`config.mk`:
```
export PLATFORM = ihp-sg13g2
export DESIGN_NAME = boot_loader_flat
export DESIGN_NICKNAME = d
export VERILOG_FILES = /design/src/rtl/boot_loader_if.sv /design/src/rtl/boot_loader.sv /design/src/flat_wrapper.sv
export SDC_FILE = /design/constraint.sdc
export NUM_CORES = 1
export LEC_CHECK = 0
export BUFFER_PORTS_ARGS = -buffer_cell sg13g2_buf_2
export CORE_UTILIZATION = 52
export CTS_CLUSTER_DIAMETER = 120
export DETAILED_ROUTE_END_ITERATION = 8
export GPL_ROUTABILITY_DRIVEN = 0
export PLACE_DENSITY = 0.78
export SETUP_SLACK_MARGIN = 0.02
export SYNTH_ARGS = -nofsm -noshare
export SYNTH_HDL_FRONTEND = slang
export SYNTH_SLANG_ARGS = --single-unit
```
`constraint.sdc`:
```
create_clock -name clock -period 1.2 [get_ports clock]
set_input_delay 0.06 -clock clock [delete_from_list [all_inputs] [get_ports clock]]
set_output_delay 0.06 -clock clock [all_outputs]
set_load 0.01 [all_outputs]
```
`src/rtl/boot_loader_if.sv`:
```
// Byte-stream and memory-write bundle of the boot loader.
// master = loader side, slave = upstream source / memory side.
interface boot_loader_if #(
    parameter int unsigned ADDRWIDTH = 16
) ();
    logic                 rx_valid;
    logic [7:0]           rx_data;
    logic                 rx_ready;
    logic                 mem_write;
    logic                 mem_select;
    logic [ADDRWIDTH-1:0] mem_addr;
    logic [31:0]          mem_wdata;
    logic                 core_nreset;
    logic                 busy;
    logic                 error;

    modport master (
        input  rx_valid, rx_data,
        output rx_ready, mem_write, mem_select, mem_addr, mem_wdata,
               core_nreset, busy, error
    );

    modport slave (
        output rx_valid, rx_data,
        input  rx_ready, mem_write, mem_select, mem_addr, mem_wdata,
               core_nreset, busy, error
    );
endinterface

```
`src/rtl/boot_loader.sv`:
```
// Framed byte-stream loader: fills instruction ROM / data RAM, holds the core in reset until RUN.
// Optional macro LOADER_CHECKSUM_EN adds a trailing XOR checksum byte to every load frame.
module boot_loader #(
    parameter int unsigned ADDRWIDTH = 16
) (
    input  logic          clock,
    input  logic          nreset,
    boot_loader_if.master bus
);
    localparam int unsigned WORDW = 32;
    localparam int unsigned BYTEW = 8;
    localparam int unsigned IDXW  = 2;

    localparam logic [BYTEW-1:0] CMD_ROM = 8'h01;
    localparam logic [BYTEW-1:0] CMD_RAM = 8'h02;
    localparam logic [BYTEW-1:0] CMD_RUN = 8'h03;

`ifdef LOADER_CHECKSUM_EN
    typedef enum logic [3:0] {
        IDLE, CNT0, CNT1, ADR0, ADR1, DATA, WRITE, CHK, RUN
    } state_e;
    localparam state_e LAST_ST = CHK;
`else
    typedef enum logic [3:0] {
        IDLE, CNT0, CNT1, ADR0, ADR1, DATA, WRITE, RUN
    } state_e;
    localparam state_e LAST_ST = IDLE;
`endif

    state_e               state_q, state_d;
    logic                 sel_q, sel_d;
    logic [ADDRWIDTH-1:0] addr_q, addr_d;
    logic [ADDRWIDTH-1:0] cnt_q, cnt_d;
    logic [BYTEW-1:0]     lo_q, lo_d;
    logic [WORDW-1:0]     wdata_q, wdata_d;
    logic [IDXW-1:0]      idx_q, idx_d;
    logic                 err_q, err_d;
`ifdef LOADER_CHECKSUM_EN
    logic [BYTEW-1:0]     xor_q, xor_d;
`endif

    logic rx_ready_c;
    logic busy_c;
    logic accept;

    // Handshake and status are pure decodes of the registered state.
    assign rx_ready_c = (state_q != WRITE) && (state_q != RUN);
    assign busy_c     = (state_q != IDLE) && (state_q != RUN);
    assign accept     = bus.rx_valid && rx_ready_c;

    assign bus.rx_ready    = rx_ready_c;
    assign bus.busy        = busy_c;
    assign bus.mem_write   = (state_q == WRITE);
    assign bus.core_nreset = (state_q == RUN);
    assign bus.mem_select  = sel_q;
    assign bus.mem_addr    = addr_q;
    assign bus.mem_wdata   = wdata_q;
    assign bus.error       = err_q;

    always_ff @(posedge clock or negedge nreset) begin
        if (!nreset) begin
            state_q <= IDLE;
            sel_q   <= 1'b0;
            addr_q  <= '0;
            cnt_q   <= '0;
            lo_q    <= '0;
            wdata_q <= '0;
            idx_q   <= '0;
            err_q   <= 1'b0;
`ifdef LOADER_CHECKSUM_EN
            xor_q   <= '0;
`endif
        end else begin
            state_q <= state_d;
            sel_q   <= sel_d;
            addr_q  <= addr_d;
            cnt_q   <= cnt_d;
            lo_q    <= lo_d;
            wdata_q <= wdata_d;
            idx_q   <= idx_d;
            err_q   <= err_d;
`ifdef LOADER_CHECKSUM_EN
            xor_q   <= xor_d;
`endif
        end
    end

    always_comb begin
        state_d = state_q;
        sel_d   = sel_q;
        addr_d  = addr_q;
        cnt_d   = cnt_q;
        lo_d    = lo_q;
        wdata_d = wdata_q;
        idx_d   = idx_q;
        err_d   = err_q;
`ifdef LOADER_CHECKSUM_EN
        xor_d   = xor_q;
`endif

        case (state_q)
            IDLE: begin
                idx_d = '0;
`ifdef LOADER_CHECKSUM_EN
                xor_d = '0;
`endif
                if (accept) begin
                    case (bus.rx_data)
                        CMD_ROM: begin
                            sel_d   = 1'b0;
                            state_d = CNT0;
                        end
                        CMD_RAM: begin
                            sel_d   = 1'b1;
                            state_d = CNT0;
                        end
                        CMD_RUN: state_d = RUN;
                        default: err_d = 1'b1;
                    endcase
                end
            end
            CNT0: if (accept) begin
                lo_d    = bus.rx_data;
                state_d = CNT1;
            end
            CNT1: if (accept) begin
                cnt_d   = ADDRWIDTH'({bus.rx_data, lo_q});
                state_d = ADR0;
            end
            ADR0: if (accept) begin
                lo_d    = bus.rx_data;
                state_d = ADR1;
            end
            ADR1: if (accept) begin
                addr_d  = ADDRWIDTH'({bus.rx_data, lo_q});
                state_d = (cnt_q == '0) ? LAST_ST : DATA;
            end
            // Bytes arrive LSB first, so shift in from the top.
            DATA: if (accept) begin
                wdata_d = {bus.rx_data, wdata_q[WORDW-1:BYTEW]};
                idx_d   = idx_q + IDXW'(1);
                if (idx_q == IDXW'(3)) state_d = WRITE;
            end
            WRITE: begin
                cnt_d = cnt_q - ADDRWIDTH'(1);
                if (cnt_q != ADDRWIDTH'(1)) begin
                    addr_d  = addr_q + ADDRWIDTH'(1);
                    state_d = DATA;
                end else begin
                    state_d = LAST_ST;
                end
            end
`ifdef LOADER_CHECKSUM_EN
            CHK: if (accept) begin
                if (bus.rx_data != xor_q) err_d = 1'b1;
                state_d = IDLE;
            end
`endif
            RUN: state_d = RUN;
            default: state_d = IDLE;
        endcase

`ifdef LOADER_CHECKSUM_EN
        // Running XOR over every field byte after the command byte.
        if (accept && busy_c && (state_q != CHK)) xor_d = xor_q ^ bus.rx_data;
`endif
    end
endmodule

```
`src/flat_wrapper.sv`:
```
// flat-port wrapper written by rule: the top's interface ports become plain ports
module boot_loader_flat 
#(
    parameter int unsigned ADDRWIDTH = 16
)
  (clock, nreset, bus_rx_valid, bus_rx_data, bus_rx_ready, bus_mem_write, bus_mem_select, bus_mem_addr, bus_mem_wdata, bus_core_nreset, bus_busy, bus_error);
  boot_loader_if #(.ADDRWIDTH(ADDRWIDTH)) bus_i ();
  input  logic clock;
  input  logic nreset;
  input wire logic [$bits(bus_i.rx_valid)-1:0] bus_rx_valid;
  input wire logic [$bits(bus_i.rx_data)-1:0] bus_rx_data;
  output wire logic [$bits(bus_i.rx_ready)-1:0] bus_rx_ready;
  output wire logic [$bits(bus_i.mem_write)-1:0] bus_mem_write;
  output wire logic [$bits(bus_i.mem_select)-1:0] bus_mem_select;
  output wire logic [$bits(bus_i.mem_addr)-1:0] bus_mem_addr;
  output wire logic [$bits(bus_i.mem_wdata)-1:0] bus_mem_wdata;
  output wire logic [$bits(bus_i.core_nreset)-1:0] bus_core_nreset;
  output wire logic [$bits(bus_i.busy)-1:0] bus_busy;
  output wire logic [$bits(bus_i.error)-1:0] bus_error;
  assign bus_i.rx_valid = bus_rx_valid;
  assign bus_i.rx_data = bus_rx_data;
  assign bus_rx_ready = bus_i.rx_ready;
  assign bus_mem_write = bus_i.mem_write;
  assign bus_mem_select = bus_i.mem_select;
  assign bus_mem_addr = bus_i.mem_addr;
  assign bus_mem_wdata = bus_i.mem_wdata;
  assign bus_core_nreset = bus_i.core_nreset;
  assign bus_busy = bus_i.busy;
  assign bus_error = bus_i.error;
  boot_loader #(.ADDRWIDTH(ADDRWIDTH)) u_core (.clock(clock), .nreset(nreset), .bus(bus_i));
endmodule
```
* Yosys cells after proc, flatten, opt, wreduce, memory -nomap -nowiden *
Index checks and enable logic that the tools add are counted.
Widths: inputs -> output; s select.

storage, ports and cells
  register bits = 80
  word-level logic and storage cells = 74

cells by class
  add/sub/neg operators = 3
  equality and inequality tests = 23
  mux-type cells = 18
  bitwise gates (word level) = 1
  reduce and logical (&&, ||, !) cells = 21

operators with widths
  cell                   number
  $pmux 16 s2            2
  $mux 16                2
  $pmux 4 s8             1
  $mux 4                 7
  $add 16x1->16 const B  1
  $eq 4x3->1 const B     4
  $eq 8x2->1 const B     2
  $logic_not 16->1       1
  $ne 16x1->1 const B    1
  $ne 2x1->1 const B     8
  $sub 16x1->16 const B  1
  $reduce_and 3->1       3
  $eq 4x2->1 const B     2
  $eq 8x1->1 const B     1
  $ne 4x3->1 const B     2
  $pmux 4 s2             1
  $reduce_and 2->1       4
  $reduce_and 8->1       1
  $reduce_bool 2->1      4
  $mux 3                 2
  $eq 4x1->1 const B     1
  $logic_not 4->1        1
  $pmux 2 s2             1
  $reduce_bool 4->1      1
  other kinds (9)        12

* Logic depth before layout (Yosys ltp) *
Gate-level depths: netlist of the first run.

  depth after elaboration = 5
  gate-level depth with buffers = 8
  gate-level depth less buffers = 5

* Least setup slack after synthesis of the first run *
OpenSTA, ideal clock, no wires.

  kind = register -> register
  start = register u_core.cnt_q[5]
  end = register u_core.addr_q[11], in the netlist u_core.bus.mem_addr[11]
  setup time = 0.139 ns
  data arrival time = 1.038 ns
  slack = 0.023 ns
  cell stages (with the launch flop) = 7
  clock period less this slack = 1.177 ns
  cells stage by stage = dfrbpq_1 -> or4_1 -> or4_1 -> o21ai_1 -> buf_2 -> nand2_2 -> a221oi_1

on the way
  longest elaborated chain between the ends = 3

ends and longest elaborated chain
  what                               RTL line            RTL
  start: declaration                 boot_loader.sv:33   logic [ADDRWIDTH-1:0] cnt_q, cnt_d;
  start signal: assignment           boot_loader.sv:77   cnt_q <= cnt_d;
  $ne 16x1->1                        boot_loader.sv:146  if (cnt_q != ADDRWIDTH'(1)) begin
  $ne 2x1->1 (no source line)        n/a
  $reduce_and 3->1 (no source line)  n/a
  end signal: assignment             boot_loader.sv:76   addr_q <= addr_d;
  end: declaration                   boot_loader.sv:32   logic [ADDRWIDTH-1:0] addr_q, addr_d;

No other way between the ends.
A chain may end at the register's enable or synchronous reset.

* Final worst setup path of the first run *
  start = register u_core.cnt_q[12]
  end = register u_core.addr_q[0], in the netlist u_core.bus.mem_addr[0]

Same word-level chain as after synthesis.

==> metrics.md, run 1 <==
| Metric | Value |
|---|---|
| Starting Density | `0.537` |
| WL per Instance | `28.5 um` |
| Finished Layout Cells | `630` |
| Final setup TNS | `-1010 ps` |
| Setup ws final | `-131 ps` |
| Failing checks | `max-fanout violations, negative setup slack` |
| Post-DP HPWL | `12.7 mm` |
| WL Metal2 | `about 9.5 mm` |
| Final Power | `12.6 mW` |
| Vias | `4222` |
| Final min period | `approximately 1300 ps` |
| IO buf count | `64` |
| Maximum VDD drop | `24500 uV` |
| Clk sink count | `79` |
| Hold WC Path Type | `primary input to register` |
| Share of layout cells above drive strength 1 | `0.270` |
| Arrival time worst endpoint | `between 1500 and 2000 ps` |
| RSZ-0062 raised after global routing | `yes` |
| Post-Syn Area | `7580 um2` |
| Largest fanout on the critical path | `4` |
| Ant diodes | `0` |
| DRT Wirelength | `approximately 18 mm` |
| Mean Syn Cell Area | `17.6 um2` |
| Final Util | `0.700` |
| Initial antenna violation count | `0` |
| Crit share post-route | `1.11` |
| Die Span Y | `156 um` |
| Status | `finished with violations` |
| H-tree levels | `4` |
| PD cells | `1270 nW/um2` |
| P&R area growth vs syn | `30.4%` |
| Maxcap violations | `0` |
| WP data required | `1400 ps` |
| Worst-Skew Late Latency | `330 ps` |
| Pre-CTS setup slack | `-125 ps` |
| First-pass GRT wire length | `26.6 mm` |
| YS warnings | `1` |
| Core Footprint | `14100 um2` |
| Final setup fails | `19` |
| Drt initial violations | `389` |
| Yosys cell types | `31` |
| Final Hold Vio Count | `0` |
| NumNets Final | `642` |
| Element type at the critical path end | `register` |
| Sequential share of the synthesized area | `0.510` |
| Startpoint types | `register` |
| # fillers | `about 600` |
| Placed Cells incl. Taps | `571` |
| Total gr overflow | `0` |
| Number of global-route vias before repair | `3939` |
| Slew @ Worst Pin | `282 ps` |
| Net Count, Synth | `442` |
| Drt pass-1 iters | `5` |
| # DRC | `0` |
| Syn Inst Count | `431` |
| Cell leakage power | `343 nW` |
| Gr usage total | `0.0965` |
| Reg2Reg Depth | `7` |
| # IOs | `65` |
| # Taps | `0` |
| Worst Clk Skew | `4.17 ps` |
| Kind of critical path | `register to register` |
| Vias per inst | `6.70` |
| Max-slew violation count | `0` |
| ANT nets after route | `0` |
| Die X | `156 um` |
| Root Driver | `buf_4` |
| Clock Path Buffers | `2` |
| Die area | `24300 um2` |
| Total CTS buffers | `17` |
| Metal3 WL post-DR | `just over 7 mm` |
| Rows | `31` |
| Clk pin slew, worst setup/hold paths | `30 ps` |
| Slew HR | `0.888` |
| Peak Freq | `between 0.7 and 0.8 GHz` |
| DR WL Metal4 | `1.33 mm` |
| CTS tree | `done` |
| Max-fanout violation count | `1` |
| Hold Path Depth | `4` |
| Largest net degree at the start of global routing | `17` |
| Number of synthesized register bits | `between 70 and 80` |
## flip-flops by register name (all words and copies together) (netlist names)
signal and count:
u_core.lo_q 8, u_core.bus.mem_addr 16, u_core.bus.error 1, u_core.bus.mem_select 1, u_core.cnt_q 16, u_core.idx_q 2, u_core.state_q 3, u_core.bus.mem_wdata 32
## layer usage
metal / GRT usage / share of wire / vias to the layer above
Metal2: 0.257 / 0.53 / 1947
Metal4: 0.00226 / 0.074 / 0
Metal1: - / - / 2033
Metal5: 0 / 0 / -
Metal3: 0.140 / 0.40 / 242
## timing repair
| item | in CTS | in global routing |
|---|---|---|
| endpoints found under the setup margin | 59 | 48 |
| pin swaps | 17 | 33 |
| cloned | 0 | 0 |
| resized for setup | 31 | 45 |
| setup buffers | 15 | 23 |
| endpoints found under the hold margin | 15 | 0 |
| hold buffers | 8 | 0 |
## worst paths after layout
path | from | endpoint | slack, ps
max in group asynchronous | nreset | u_core.cnt_q[6]$_DFFE_PN0P_ | 400
min reg2reg | u_core.bus.error$_DFFE_PN0P_ | u_core.bus.error$_DFFE_PN0P_ | 300
min | bus_rx_valid | u_core.state_q[2]$_DFFE_PN0P_ | 60
min in group asynchronous | nreset | u_core.bus.mem_wdata[17]$_DFFE_PN0P_ | 340
max | u_core.cnt_q[12]$_DFFE_PN0P_ | u_core.bus.mem_addr[0]$_DFFE_PN0P_ | -130
max reg2reg | u_core.cnt_q[12]$_DFFE_PN0P_ | u_core.bus.mem_addr[0]$_DFFE_PN0P_ | -130
## synthesized netlist by cell type (all sizes together)
| master | number | area (um2) |
|---|---|---|
| nand4 | 5 | 54.4 |
| a21oi | 16 | 145 |
| nand2b | 7 | 63.5 |
| o21ai | 42 | 381 |
| dfrbpq | 79 | 3870 |
| or2 | 5 | 45.4 |
| a21o | 9 | 114 |
| nand2 | 35 | 265 |
| nand3b | 4 | 50.8 |
| or3 | 2 | 25.4 |
| or4 | 8 | 116 |
| nand3 | 17 | 154 |
| a221oi | 14 | 203 |
| and2 | 4 | 36.3 |
| mux2 | 41 | 744 |
| nor3 | 17 | 176 |
| nor4 | 14 | 174 |
| nor2 | 31 | 240 |
| buf | 28 | 269 |
| and4 | 3 | 43.5 |
| and3 | 4 | 50.8 |
| inv | 26 | 142 |
| xor2 | 1 | 14.5 |
| a22oi | 19 | 206 |
## cells in the final DEF, fill, tap and decap left out, types with 5 or more instances in the layout
| cell type | instances |
|---|---|
| a21o_1 | 9 |
| a21oi_1 | 12 |
| a221oi_1 | 14 |
| a22oi_1 | 19 |
| buf_1 | 90 |
| buf_2 | 93 |
| buf_4 | 6 |
| buf_8 | 29 |
| dfrbpq_1 | 73 |
| dfrbpq_2 | 6 |
| dlygate4sd3_1 | 8 |
| inv_1 | 26 |
| mux2_1 | 41 |
| nand2_1 | 29 |
| nand2_2 | 6 |
| nand2b_1 | 6 |
| nand3_1 | 17 |
| nand4_1 | 5 |
| nor2_1 | 25 |
| nor2_2 | 6 |
| nor3_1 | 7 |
| nor3_2 | 10 |
| nor4_1 | 7 |
| nor4_2 | 7 |
| o21ai_1 | 42 |
| or2_1 | 5 |
| or4_1 | 8 |
## through the flow
step | hold WS (ps) | cell area [um2]
after global routing | 50.4 | 9890
after floorplan | 156 | 7580
after global placement | 277 | 8710
final | 58.0 | 9890
after detailed placement | 285 | 8710
after CTS | 43.0 | 9510
## logic make-up after synthesis
logic type	after synthesis	synth area share
and+or+nand+nor	156	0.197
muxes	41	0.0981
buffers and inverters	54	0.0541
DFF	79	0.510
xor gates and xnor gates	1	0.00191
AOI/OAI and AO/OA	100	0.138
## area by class of cell
cell class                 instances  area, um2  share of cell area
clock buffer                      17        392              0.0396
clock inverter                     1       5.44            0.000550
inverter                          26        147              0.0149
multi-input combinational        298       3460               0.350
sequential                        79       3880               0.392
timing repair buffer             209       2010               0.203
## power by group
group | internal [mW] | switching, mW
Clock | 1.01 | 0.655
Combinational | 2.39 | 2.60
Sequential | 5.33 | 0.596
Total | 8.73 | 3.85
## critical path, stage by stage (launching register included)
cell	delay, ps
dfrbpq_1	180
or4_1	220
or4_1	210
o21ai_1	200
nand2_2	120
buf_2	110
buf_8	80
o21ai_1	70
Note: power is estimated with default switching activity, not from simulation.
==> inputs of run 2 (changes only) <==
--- a/config.mk
+++ b/config.mk
@@ -6,11 +6,11 @@
 export NUM_CORES = 1
 export LEC_CHECK = 0
 export BUFFER_PORTS_ARGS = -buffer_cell sg13g2_buf_2
-export CORE_UTILIZATION = 52
+export CORE_UTILIZATION = 57
 export CTS_CLUSTER_DIAMETER = 120
 export DETAILED_ROUTE_END_ITERATION = 8
 export GPL_ROUTABILITY_DRIVEN = 0
-export PLACE_DENSITY = 0.78
+export PLACE_DENSITY = 0.81
 export SETUP_SLACK_MARGIN = 0.02
 export SYNTH_ARGS = -nofsm -noshare
 export SYNTH_HDL_FRONTEND = slang
==> constraint.sdc (replaced) <==
create_clock -name clock -period 1.36 [get_ports clock]
set_input_delay 0.068 -clock clock [delete_from_list [all_inputs] [get_ports clock]]
set_output_delay 0.068 -clock clock [all_outputs]
set_load 0.01 [all_outputs]
==> run 2 against run 1 <==
  * Largest power group unchanged
  * The flow finishes with violations (max-fanout violations)
  * Count of clock-buffer cells in the layout unchanged
  * Non-clock buffer count decreased by 60
  * Critical path type unchanged
  * Sequential power decreased by 10%
==> metrics.md, run 2 (synthesis gave the netlist of run 1 again) <==
| Metric | Value |
|---|---|
| Status | `finished with violations` |
| Failing checks | `max-fanout violations` |
| Max-fanout violation count | `1 (unchanged)` |
| Slew HR | `0.867 (-0.0210)` |
| Most frequent cells in the layout | `buf_2 (83), dfrbpq_1 (76), buf_1 (56)` |
| Most common cell after layout, fill and taps aside | `buf_2` |
| Hold WC Path Type | `primary input to register` |
| Total CTS buffers | `17 (unchanged)` |
| Max FFs per register | `32 (unchanged)` |
| Pint | `7.24 mW (-17%)` |
| # Taps | `0 (unchanged)` |
| PD cells | `1140 nW/um2 (-10%)` |
| Reg-to-reg endpoint | `u_core.bus.mem_addr[12]$_DFFE_PN0P_` |
| Kind of critical path | `register to register` |
| H-tree levels | `4 (unchanged)` |
| Post-DP HPWL | `12.1 mm (-4.7%)` |
| Maximum VDD drop | `11500 uV (-53%)` |
| Finished Layout Cells | `570 (-9.5%)` |
| Die Span Y | `150 um (-3.5%)` |
| Rows | `30 (-3.2%)` |
| Largest net degree at the start of global routing | `17 (unchanged)` |
| Drt initial violations | `366 (-5.9%)` |
| P_sw | `3.17 mW (-18%)` |
| IO buf count | `64 (unchanged)` |
| Final Hold Vio Count | `0 (unchanged)` |
| Metal4 Use GR | `0.00306 (+0.000802)` |
| Die area | `22600 um2 (-6.8%)` |
| Number of global-route vias before repair | `3775 (-4.2%)` |
| Critical Path Sink | `u_core.bus.mem_addr[12]$_DFFE_PN0P_` |
| Slew @ Worst Pin | `335 ps (+52.6 ps)` |
| Root Driver | `buf_4` |
| Die X | `150 um (-3.5%)` |
| Hold_sp | `bus_rx_data[1]` |
| WL per Instance | `29.1 um (+2.0%)` |
| Max-slew violation count | `0 (unchanged)` |
| Vias per inst | `6.95 (+3.7%)` |
| Maxcap violations | `0 (unchanged)` |
| Clock Path Buffers | `2 (unchanged)` |
| Crit share post-route | `0.958 (-0.151)` |
| Metal2 usage | `0.275 (+0.0178)` |
| Metal3 Usage GRT | `0.145 (+0.00476)` |
| Placed Cells incl. Taps | `532 (-6.8%)` |
| CTS tree | `done` |
| Comb power frac | `0.346 (-0.051)` |
| Cell leakage power | `307 nW (-10%)` |
| Reg2Reg Depth | `7 (unchanged)` |
| Share of layout cells above drive strength 1 | `0.223 (-0.0470)` |
| # DRC | `0 (unchanged)` |
| Gr usage total | `0.102 (+0.00545)` |
| RSZ-0062 raised after global routing | `yes` |
| Element type at the critical path end | `register` |
| GR peak layer | `Metal2` |
| Switching share of power | `0.305 (-0.00158)` |
| First-pass GRT wire length | `25.8 mm (-3.0%)` |
| Starting Density | `0.583 (+0.0458)` |
| Clk sink count | `79 (unchanged)` |
| DRT Wirelength | `16.6 mm (-7.7%)` |
| Clk pin slew, worst setup/hold paths | `30 ps (about the same)` |
| Largest fanout on the critical path | `6 (+2)` |
| Sequential fraction of design power | `0.510 (+0.039)` |
| R2R Setup Slk | `60 ps (+190 ps)` |
| Total gr overflow | `0 (unchanged)` |
| Drt pass-1 iters | `5 (unchanged)` |
| Worst-Skew Late Latency | `340 ps (about the same)` |
| Ant diodes | `0 (unchanged)` |
| Worst R2R Start | `u_core.cnt_q[13]$_DFFE_PN0P_` |
| # IOs | `65 (unchanged)` |
| Final setup fails | `0 (-19)` |
| Peak Freq | `0.767 GHz (+2.1%)` |
| Arrival time worst endpoint | `1500 ps (-30 ps)` |
| Critical Path Start | `u_core.cnt_q[13]$_DFFE_PN0P_` |
| ANT nets after route | `0 (unchanged)` |
| NumNets Final | `582 (-9.3%)` |
| Worst Clk Skew | `2.65 ps (-1.52 ps)` |
| Core Footprint | `13000 um2 (-7.9%)` |
| P&R area growth vs syn | `20.2%` |
| Initial antenna violation count | `0 (unchanged)` |
| WP data required | `1550 ps (+150 ps)` |
| Clk pwr share | `0.144 (+0.012)` |
| Final min period | `1300 ps (-27.9 ps)` |
| Placed Area | `8430 um2 (-3.2%)` |
| Startpoint types | `register` |
| Vias | `3960 (-6.2%)` |
| Finished Cell Area | `9110 um2 (-7.8%)` |
| Final setup TNS | `0 ps (+1010 ps)` |
-- run 2: how the worst min path moves through the flow --
stage	depth (start not counted)	slack [ps]	endpoint
5_1_grt	3	10	u_core.bus.mem_select$_DFFE_PN0P_
4_1_cts	2	3	u_core.bus.mem_wdata[26]$_DFFE_PN0P_
2_1_floorplan	2	160	u_core.lo_q[5]$_DFFE_PN0P_
3_5_place_dp	1	280	u_core.bus.error$_DFFE_PN0P_
6_report	3	10	u_core.bus.mem_select$_DFFE_PN0P_
3_3_place_gp	1	280	u_core.bus.error$_DFFE_PN0P_
-- run 2: critical path, cell delays in order (launching register included) --
cell      delay (ps)
dfrbpq_2         180
or4_1            260
or4_1            220
o21ai_1          100
buf_2            110
nand2_2           70
buf_8            100
a221oi_1         130
-- run 2: power groups by stage --
| stage | Sequential (mW) | Clock [mW] | Combinational (mW) |
|---|---|---|---|
| floorplan | 5.29 | 0 | 2.07 |
| global placement | 5.25 | 0 | 3.30 |
| detailed placement | 5.30 | 0 | 3.41 |
| CTS | 5.29 | 1.51 | 3.49 |
| global route | 5.41 | 1.61 | 3.95 |
| finish | 5.31 | 1.50 | 3.60 |
-- run 2: timing repair --
| item | 4_1_cts | 5_1_grt |
|---|---|---|
| hold buffers | 3 | 2 |
| setup buffers | 3 | 12 |
| resized for setup | 3 | 13 |
| endpoints found under the setup margin | 8 | 42 |
| pin swaps | 2 | 11 |
| hold endpoints to repair | 5 | 6 |
-- run 2: area by class of cell --
cell class	count	area, um2
Inverter	26	142
Clock inverter	1	5.44
Clock buffer	17	392
Multi-Input combinational cell	298	3360
Fill cell	584	3900
Timing Repair Buffer	149	1340
Sequential cell	79	3880
-- run 2: routing by layer --
layer | wire (um) | up-vias | part of all wire
Metal5 | 0 | - | 0
Metal4 | 1090 | 0 | 0.066
Metal3 | 6770 | 216 | 0.41
Metal2 | 8740 | 1835 | 0.53
Metal1 | - | 1909 | -
-- run 2: metrics by stage --
| step | power, mW | worst slack, ps | utilization | hold slack, ps |
|---|---|---|---|---|
| floorplan | 7.37 | 183 | - | 164 |
| finish | 10.4 | 56.8 | 0.701 | 12.6 |
| global route | 11.0 | -0.519 | 0.701 | 9.77 |
| CTS | 10.3 | 54.2 | 0.687 | 2.57 |
| global placement | 8.55 | 57.5 | 0.648 | 276 |
| detailed placement | 8.71 | 5.87 | 0.648 | 277 |
==> inputs of run 3 (changes only) <==
--- a/config.mk
+++ b/config.mk
@@ -6,6 +6,7 @@
 export NUM_CORES = 1
 export LEC_CHECK = 0
 export BUFFER_PORTS_ARGS = -buffer_cell sg13g2_buf_2
+export CORE_ASPECT_RATIO = 1.2
 export CORE_UTILIZATION = 57
 export CTS_CLUSTER_DIAMETER = 120
 export DETAILED_ROUTE_END_ITERATION = 8
==> run 3 against run 2 <==
  * The flow still finishes with violations (max-fanout violations)
  * Cell count rose by 0.88%
  * Final area up 0.28%
  * Die area up 0.15%
  * Register-to-register slack about the same
  * Sequential power barely moved
  * Flip-flop and latch count unchanged
  * Total power is 0.54% lower
  * Global-route usage fell by 0.22 points
  * First-iteration DRC count shrank 14%
  * Clock skew increased by 0.82 ps
  * Largest power group unchanged
  * Worst hold slack is essentially flat
==> metrics.md, run 3 (synthesis gave the netlist of run 1 again) <==
| Metric | Value |
|---|---|
| Kind of critical path | `register to register` |
| Worst R2R Start | `u_core.cnt_q[13]$_DFFE_PN0P_` |
| Most common cell after layout, fill and taps aside | `buf_2` |
| Maxcap violations | `0 (unchanged)` |
| H-tree levels | `4 (unchanged)` |
| Ant diodes | `0 (unchanged)` |
| Total gr overflow | `0 (unchanged)` |
| Switching share of power | `0.302 (-0.00247)` |
| IO buf count | `64 (unchanged)` |
| Element type at the critical path end | `register` |
| ANT nets after route | `0 (unchanged)` |
| Crit share post-route | `0.965 (+0.00717)` |
| Initial antenna violation count | `0 (unchanged)` |
| Post-DP HPWL | `12.3 mm (+1.2%)` |
| # DRC | `0 (unchanged)` |
| Arrival time worst endpoint | `1500 ps (about the same)` |
| WHS Endpoint | `u_core.bus.mem_select$_DFFE_PN0P_` |
| Clk pin slew, worst setup/hold paths | `40 ps (about the same)` |
| Clk sink count | `79 (unchanged)` |
| Max FFs per register | `32 (unchanged)` |
| Status | `finished with violations` |
| Final Hold Vio Count | `0 (unchanged)` |
| Hold Path Depth | `3 (unchanged)` |
| Total CTS buffers | `17 (unchanged)` |
| Gr usage total | `0.0997 (-0.00220)` |
| Final min period | `1310 ps (+9.76 ps)` |
| Metal2 usage | `0.261 (-0.0138)` |
| Comb power frac | `0.343 (-0.003)` |
| R2R Setup Slk | `50 ps (about the same)` |
| DR WL Metal4 | `931 um (-14%)` |
| Largest fanout on the critical path | `5 (-1)` |
| Worst-Skew Late Latency | `330 ps (about the same)` |
| PD cells | `1130 nW/um2 (-0.81%)` |
| WL Metal2 | `8.33 mm (-4.7%)` |
| Largest net degree at the start of global routing | `17 (unchanged)` |
| Drt pass-1 iters | `5 (unchanged)` |
| NumNets Final | `587 (+0.86%)` |
| Die area | `22600 um2 (+0.15%)` |
| Hold_sp | `bus_rx_data[1]` |
| Reg2Reg Depth | `5 (-2)` |
| Worst Clk Skew | `3.47 ps (+0.823 ps)` |
| Sequential fraction of design power | `0.514 (+0.004)` |
| Startpoint types | `register` |
| Die Span Y | `161 um (+7.3%)` |
| Starting Density | `0.581 (-0.00194)` |
| Peak Freq | `0.762 GHz (-0.74%)` |
| CTS tree | `done` |
| Placed Area | `8400 um2 (-0.32%)` |
| WL per Instance | `28.5 um (-2.2%)` |
| # fillers | `594 (+1.7%)` |
| Max-slew violation count | `0 (unchanged)` |
| Die X | `140 um (-6.7%)` |
| Clk pwr share | `0.144 (about the same)` |
| Reg-to-reg endpoint | `u_core.bus.mem_addr[3]$_DFFE_PN0P_` |
| Share of layout cells above drive strength 1 | `0.214 (-0.00889)` |
| P_sw | `3.13 mW (-1.3%)` |
| # IOs | `65 (unchanged)` |
| Most frequent cells in the layout | `buf_2 (79), dfrbpq_1 (77), buf_1 (64)` |
| WP data required | `1550 ps (about the same)` |
| Metal3 WL post-DR | `7.10 mm (+5.0%)` |
| Final Util | `0.700 (about the same)` |
| Slew @ Worst Pin | `304 ps (-31.0 ps)` |
| Cell leakage power | `306 nW (-0.64%)` |
| First-pass GRT wire length | `25.3 mm (-1.9%)` |
| Failing checks | `max-fanout violations` |
| P&R area growth vs syn | `20.5%` |
| Rows | `33 (+10%)` |
| Metal3 Usage GRT | `0.150 (+0.00511)` |
| Clock Path Buffers | `2 (unchanged)` |
| Vias | `3923 (-0.93%)` |
| Core Footprint | `13100 um2 (+0.34%)` |
| DRT Wirelength | `16.4 mm (-1.4%)` |
| Max-fanout violation count | `1 (unchanged)` |
| Finished Cell Area | `9140 um2 (+0.28%)` |
| Vias per inst | `6.82 (-1.8%)` |
| Slew HR | `0.879 (+0.0124)` |
| Final setup fails | `0 (unchanged)` |
| Drt initial violations | `313 (-14%)` |
| Number of global-route vias before repair | `3675 (-2.6%)` |
| GR peak layer | `Metal2` |
| Root Driver | `buf_4` |
| Maximum VDD drop | `9650 uV (-16%)` |
| Hold WC Path Type | `primary input to register` |
| Pint | `7.23 mW (-0.18%)` |
| Metal4 Use GR | `0.000613 (-0.00244)` |
| RSZ-0062 raised after global routing | `yes` |
| Critical Path Start | `u_core.cnt_q[13]$_DFFE_PN0P_` |
| # Taps | `0 (unchanged)` |
-- run 3: cell count changes in the layout (fill, tap and decap cells not counted), sizes merged --
cell / delta
dlygate4sd3: +2
buf: +3
-- run 3: final cells by class --
class                           instances  area, um2  share of cell area
Sequential cell                        79       3870               0.424
Clock buffer                           17        392              0.0429
Timing Repair Buffer                  154       1360               0.149
Clock inverter                          1       5.44            0.000596
Inverter                               26        143              0.0157
Multi-Input combinational cell        298       3360               0.368
-- run 3: per-stage QoR --
stage	hold slack (ps)	setup slack, ps	power, mW	cells	TNS (ps)
2_1_floorplan	164	183	7.37	431	0
3_3_place_gp	260	27.8	8.57	531	0
4_1_cts	0.793	14.1	10.2	556	0
3_5_place_dp	262	-14.8	8.73	531	-14.8
6_report	12.3	47.0	10.4	575	0
5_1_grt	1.44	-34.3	10.9	575	-76.7
-- run 3: how the worst max path moves through the flow --
stage                                          end  slack [ps]  cells after the start
6_report        u_core.bus.mem_addr[3]$_DFFE_PN0P_          50                      5
5_1_grt         u_core.bus.mem_addr[9]$_DFFE_PN0P_         -30                      6
4_1_cts         u_core.bus.mem_addr[3]$_DFFE_PN0P_          10                      5
3_5_place_dp    u_core.bus.mem_addr[1]$_DFFE_PN0P_         -10                      5
3_3_place_gp    u_core.bus.mem_addr[1]$_DFFE_PN0P_          30                      5
2_1_floorplan  u_core.bus.mem_addr[11]$_DFFE_PN0P_         180                      6
-- run 3: what timing repair did --
item / in CTS / in global routing
pin swaps: 0 / 17
endpoints found under the setup margin: 2 / 48
hold buffers: 7 / 0
setup buffers: 0 / 19
resized for setup: 2 / 13
endpoints found under the hold margin: 15 / 0
-- run 3: power by group through the flow --
stage | registers (mW) | clock network, mW | logic [mW]
floorplan | 5.29 | 0 | 2.07
global placement | 5.27 | 0 | 3.30
detailed placement | 5.32 | 0 | 3.41
CTS | 5.29 | 1.50 | 3.45
global route | 5.43 | 1.60 | 3.91
finish | 5.32 | 1.49 | 3.55
-- run 3: critical path, cell delays in order, from the launching register on --
cell and delay (ps):
dfrbpq_2 200, or4_1 270, nand2b_2 170, nor4_1 260, o21ai_1 130, a221oi_1 140
-- run 3: metal layers --
metal,up-vias,part of all wire
Metal1,1918,-
Metal2,1824,0.51
Metal3,177,0.43
Metal4,4,0.057
Metal5,-,0.00024
